File: src/rtl/pipe_pkg.sv
// pipe_pkg: shared constants and writeback select encodings for the 5-stage pipeline
package pipe_pkg;
  localparam logic RST_ENABLED = 1'b1;
  localparam logic WRITE_ENABLED = 1'b1;
  localparam logic [2:0] WB_SEL_ALU = 3'd0;
  localparam logic [2:0] WB_SEL_DMEM = 3'd1;
  localparam logic [2:0] WB_SEL_PC4 = 3'd2;
  localparam logic [2:0] WB_SEL_RS = 3'd3;
  localparam logic [2:0] WB_SEL_LB = 3'd4;
  localparam logic [2:0] WB_SEL_LBU = 3'd5;
  localparam logic [2:0] WB_SEL_LH = 3'd6;
  localparam logic [2:0] WB_SEL_LHU = 3'd7;
  localparam logic [4:0] REG_ZERO = 5'd0;
endpackage

File: src/rtl/wb_load_fmt.sv
// wb_load_fmt: writeback source select with little-endian sub-word load extraction
module wb_load_fmt
  import pipe_pkg::*;
(
  input  logic [31:0] i_alu,
  input  logic [31:0] i_dmem,
  input  logic [31:0] i_pc4,
  input  logic [31:0] i_rs_data,
  input  logic [2:0]  i_sel,
  output logic [31:0] o_wdata
);
  logic [31:0] w_shift;
  logic [7:0]  w_byte;
  logic [15:0] w_half;
  assign w_shift = i_dmem >> {i_alu[1:0], 3'b000};
  assign w_byte = w_shift[7:0];
  // alu[0] is not consulted: misaligned halves never reach writeback
  assign w_half = i_alu[1] ? i_dmem[31:16] : i_dmem[15:0];
  always_comb begin
    o_wdata = i_alu;
    case (i_sel)
      WB_SEL_ALU:  o_wdata = i_alu;
      WB_SEL_DMEM: o_wdata = i_dmem;
      WB_SEL_PC4:  o_wdata = i_pc4;
      WB_SEL_RS:   o_wdata = i_rs_data;
      WB_SEL_LB:   o_wdata = {{24{w_byte[7]}}, w_byte};
      WB_SEL_LBU:  o_wdata = {24'd0, w_byte};
      WB_SEL_LH:   o_wdata = {{16{w_half[15]}}, w_half};
      WB_SEL_LHU:  o_wdata = {16'd0, w_half};
      default:     o_wdata = i_alu;
    endcase
  end
endmodule

File: src/rtl/pipe_wb_regfile.sv
// pipe_wb_regfile: writeback stage and architectural register file with write-through read ports
module pipe_wb_regfile
  import pipe_pkg::*;
#(
  parameter int REG_COUNT = 32,
  parameter int DATA_W = 32,
  localparam int AW = $clog2(REG_COUNT)
) (
  input  logic              clk,
  input  logic              rst,
  input  logic [DATA_W-1:0] wb_alu_out,
  input  logic [DATA_W-1:0] wb_dmem_out,
  input  logic [DATA_W-1:0] wb_pc4,
  input  logic [DATA_W-1:0] wb_rs_data_out,
  input  logic [AW-1:0]     wb_rf_waddr,
  input  logic              wb_rf_wena,
  input  logic [2:0]        wb_rf_mux_sel,
  input  logic [AW-1:0]     id_rs_addr,
  input  logic [AW-1:0]     id_rt_addr,
  output logic [DATA_W-1:0] id_rs_data,
  output logic [DATA_W-1:0] id_rt_data,
  output logic [DATA_W-1:0] wb_rf_wdata,
  output logic              wb_commit,
  output logic [31:0]       retire_cnt
);
  logic [DATA_W-1:0] r_regs [REG_COUNT];
  logic              r_commit;
  logic [31:0]       r_retire_cnt;
  logic [DATA_W-1:0] w_wdata;
  logic              w_commit;
  wb_load_fmt u_fmt (
    .i_alu(wb_alu_out),
    .i_dmem(wb_dmem_out),
    .i_pc4(wb_pc4),
    .i_rs_data(wb_rs_data_out),
    .i_sel(wb_rf_mux_sel),
    .o_wdata(w_wdata)
  );
  assign w_commit = wb_rf_wena == WRITE_ENABLED && wb_rf_waddr != AW'(REG_ZERO);
  always_ff @(posedge clk) begin
    if (rst == RST_ENABLED) begin
      for (int i = 0; i < REG_COUNT; i++) r_regs[i] <= '0;
      r_commit <= 1'b0;
      r_retire_cnt <= '0;
    end else begin
      r_commit <= w_commit;
      if (w_commit) begin
        r_regs[wb_rf_waddr] <= w_wdata;
        r_retire_cnt <= r_retire_cnt + 32'd1;
      end
    end
  end
  always_comb begin
    id_rs_data = id_rs_addr == AW'(REG_ZERO) ? '0 :
                 (w_commit && wb_rf_waddr == id_rs_addr) ? w_wdata : r_regs[id_rs_addr];
    id_rt_data = id_rt_addr == AW'(REG_ZERO) ? '0 :
                 (w_commit && wb_rf_waddr == id_rt_addr) ? w_wdata : r_regs[id_rt_addr];
  end
  assign wb_rf_wdata = w_wdata;
  assign wb_commit = r_commit;
  assign retire_cnt = r_retire_cnt;
endmodule

File: config.mk
export PLATFORM = asap7
export DESIGN_NAME = pipe_wb_regfile
export DESIGN_NICKNAME = d
export VERILOG_FILES = /design/src/rtl/pipe_pkg.sv /design/src/rtl/wb_load_fmt.sv /design/src/rtl/pipe_wb_regfile.sv
export SDC_FILE = /design/constraint.sdc
export NUM_CORES = 2
export LEC_CHECK = 0
export ABC_AREA = 1
export BUFFER_PORTS_ARGS = -buffer_cell BUFx3_ASAP7_75t_R
export CAP_MARGIN = 30
export CORE_ASPECT_RATIO = 0.5
export CORE_UTILIZATION = 50
export CORNER = WC
export DETAILED_ROUTE_END_ITERATION = 10
export GPL_TIMING_DRIVEN = 0
export PLACE_DENSITY = 0.77
export SYNTH_ARGS = -nofsm -noshare
export SYNTH_HDL_FRONTEND = slang
export SYNTH_SLANG_ARGS = --single-unit
File: constraint.sdc
# times in ps, capacitances in fF
create_clock -name clk -period 560 [get_ports clk]
set_input_delay 84 -clock clk [delete_from_list [all_inputs] [get_ports clk]]
set_output_delay 84 -clock clk [all_outputs]
set_load 2 [all_outputs]
==> out/qor.txt <==
Post-Route Hold Slack -> 27.0 ps
Max frequency -> 1550 MHz
Via count -> 91,700
Max clock buf depth -> 3
Final Instance Count excl. Fillers -> 7,952
Die Y -> 32.4 um
Layout Area Growth over Synthesis -> 15.6%
Routed wire length -> 49,900 um
Detailed Place HPWL -> 36,900 um
# rows -> 112
Power density cells -> 4140 nW/um2
Peak supply drop -> 0.00423 V
Sw Pwr -> 0.00148 W
Starting Density -> 50.3%
Vias per cell -> 11.5
Post-synthesis register bit count -> 1,025
DRC -> 0
Synth unique cells -> 34
All-Layer GR Usage -> 27.7%
Failing checks -> negative setup slack
H-Tree Level Count -> 2
Crit share post-route -> 115%
Worst min-delay path class -> primary input to register
Slew HR -> 24.3%
Vias in the first global route -> 68,700
Synth area leaders -> DFFHQNx1 (32%), OAI22x1 (17%), OAI21x1 (11%)
Clock Latency Late Sink -> 145 ps
Clk network pwr share -> 35.4%
FFs w/ async S/R, synth -> 0%
# clock sinks -> 1,025
Status -> complete, but fails checks
Num ports -> 278
MaxCap Viol Count -> 0
Post-DP Area -> 959 um2
Min cycle time layout -> 645 ps
Final ANT Viol Nets -> 0
Measured slew at the worst slew-check pin -> 242 ps
Placed insts -> 7,419
Share of cells above drive strength 1 -> 26.8%
M3 usage -> 42.6%
Final Skew -> 14.7 ps
Post-route design area -> 1070 um2
Pwr Total -> 0.00443 W
Sequential power share -> 39.3%
Syn nets -> 6,973
Final hold violation count -> 0
Most frequent cells in the layout -> OAI22x1 (1,059), DFFHQNx1 (1,022), OAI21x1 (871)
Prevailing post-synth register cell -> DFFHQNx1
# diodes -> 0
1st-iter DRT viols -> 2,818
Fillers -> 8,654
Gr ovfl total -> 0
Global-route wire length before repair -> 61,600 um
Top cell type by total area after synthesis -> DFFHQNx1
Critical path startpoint category -> register
CTS tree -> done
Syn avg cell area -> 0.136 um2
Total negative setup slack -> -3875 ps
Clock root buffer -> BUFx16f
Gate power share -> 25.3%
Sw Share -> 33.4%
CP Data Arrival Time -> 561 ps
Sequential cell area fraction in the yosys report -> 32.3%
Nets -> 7,720
Share of the synthesized area in the top cell type -> 32.3%
M4 GRT Util -> 30.4%
Core area -> 1840 um2
Final worst slack -> -85.1 ps
Netlist Area Pre-Place -> 925 um2
Post-Syn Instances -> 6,824
Total CTS buffers -> 52
Crit end category -> output pin
DRT Pass-1 Iters -> 9
Die X -> 62.8 um
Unrepaired setup endpoints after global routing -> true
Gr busiest metal -> M2
Commonest non-fill, non-tap cell in the layout -> OAI22x1
Synth warn -> 1
Routed len/inst -> 6.27 um
Internal -> 0.00294 W
GR Util M2 -> 48.7%
Die ar. -> 2040 um2
Static leakage -> 13,400 nW
Critical Path RT -> 476 ps
Final Setup Violations -> 126
Gpl congestion -> 0.890
Kind of critical path -> register to output pin
Slew Limit Fails -> 0
Port Buffers -> 257
Max FO, Critical Path -> 2
Clock transition at the registers of the reported paths -> 28 ps
Largest net degree at the start of global routing -> 29
## final timing paths
path	start	slack [ps]	to	cells past startpoint
setup reg to reg	retire_cnt[1]	121	retire_cnt[11]	7
setup / recovery	r_regs[2][30]	-85	id_rt_data[30]	8
hold reg to reg	r_regs[29][17]	77	r_regs[29][17]	1
hold / removal	rst	27	r_regs[1][0]	4
## cells by family (layout without fill, tap and decap cells)
| kind of cell | Yosys count | in the layout | share of synthesized area, % |
|---|---|---|---|
| xor gates and xnor gates | 13 | 13 | 0.225 |
| DFF | 1025 | 1025 | 32.3 |
| AOI/OAI and AO/OA | 3245 | 3245 | 44.5 |
| buffers and inverters | 1112 | 1902 | 8.16 |
| and+or+nand+nor | 1429 | 1429 | 14.8 |
## routing by layer
layer	routed length [um]	part of all wire, %
M2	11200	22
M3	17500	35
M4	13400	27
M5	4340	8.7
M6	3250	6.5
M7	143	0.29
## state kept, by name, indices dropped and copies added (netlist names)
| name | count |
|---|---|
| wb_commit | 1 |
| retire_cnt | 32 |
| r_regs | 992 |
## cell type report
class	instances	area (um2)	area share (%)
buffer	709	88.6	8.28
clock buffer	70	27.0	2.52
clock inverter	27	4.61	0.431
inverter	392	18.7	1.75
multi-input combinational	4687	559	52.2
sequential	1025	299	28.0
tap	338	9.86	0.922
timing repair buffer	703	63.2	5.91
timing repair inverter	1	0.0875	0.00818
## worst max-delay path: stages (launching register included)
cell and delay (ps):
DFFHQNx1 87, NOR2x1 25, OAI21x1 19, AOI21x1 65
NOR3x1 58, NAND2x2 40, NAND2x1 25, OAI21x1 46
BUFx3 46
## Yosys cell counts (27+ instances only)
cell and n:
AND2x2 246, NOR3x1 39, BUFx4f 31, AO21x1 342
AOI21x1 636, OAI22x1 1059, INVx1 378, BUFx2 504
NAND2x1 459, AOI22x1 30, OR3x1 27, AND3x1 52
OA21x2 78, OAI21x1 871, BUFx3 151, NOR2x1 463
AOI211x1 213, NAND3x1 106, DFFHQNx1 1025
## through the flow
| stage | util, % | worst slack [ps] |
|---|---|---|
| 2_1_floorplan | - | -1.62 |
| 3_3_place_gp | 52.1 | -265 |
| 3_5_place_dp | 52.1 | -266 |
| 4_1_cts | 57.1 | -56.5 |
| 5_1_grt | 58.2 | -75.7 |
| 6_report | 58.2 | -85.1 |
## what timing repair did
| action | 4_1_cts | 5_1_grt |
|---|---|---|
| hold buffers | 0 | 0 |
| setup endpoints to repair | 249 | 109 |
| setup buffers | 289 | 144 |
| resized for setup | 1105 | 222 |
| pin swaps | 322 | 252 |
| cloned | 8 | 8 |
## power groups by stage
stage	sequential, W	combinational, W	clock [W]
floorplan	0.00180	0.000578	0
global placement	0.00180	0.000901	0
detailed placement	0.00180	0.000903	0
CTS	0.00174	0.00101	0.00152
global route	0.00174	0.00108	0.00158
finish	0.00174	0.00112	0.00157
Power figures use the tool's default switching activity.
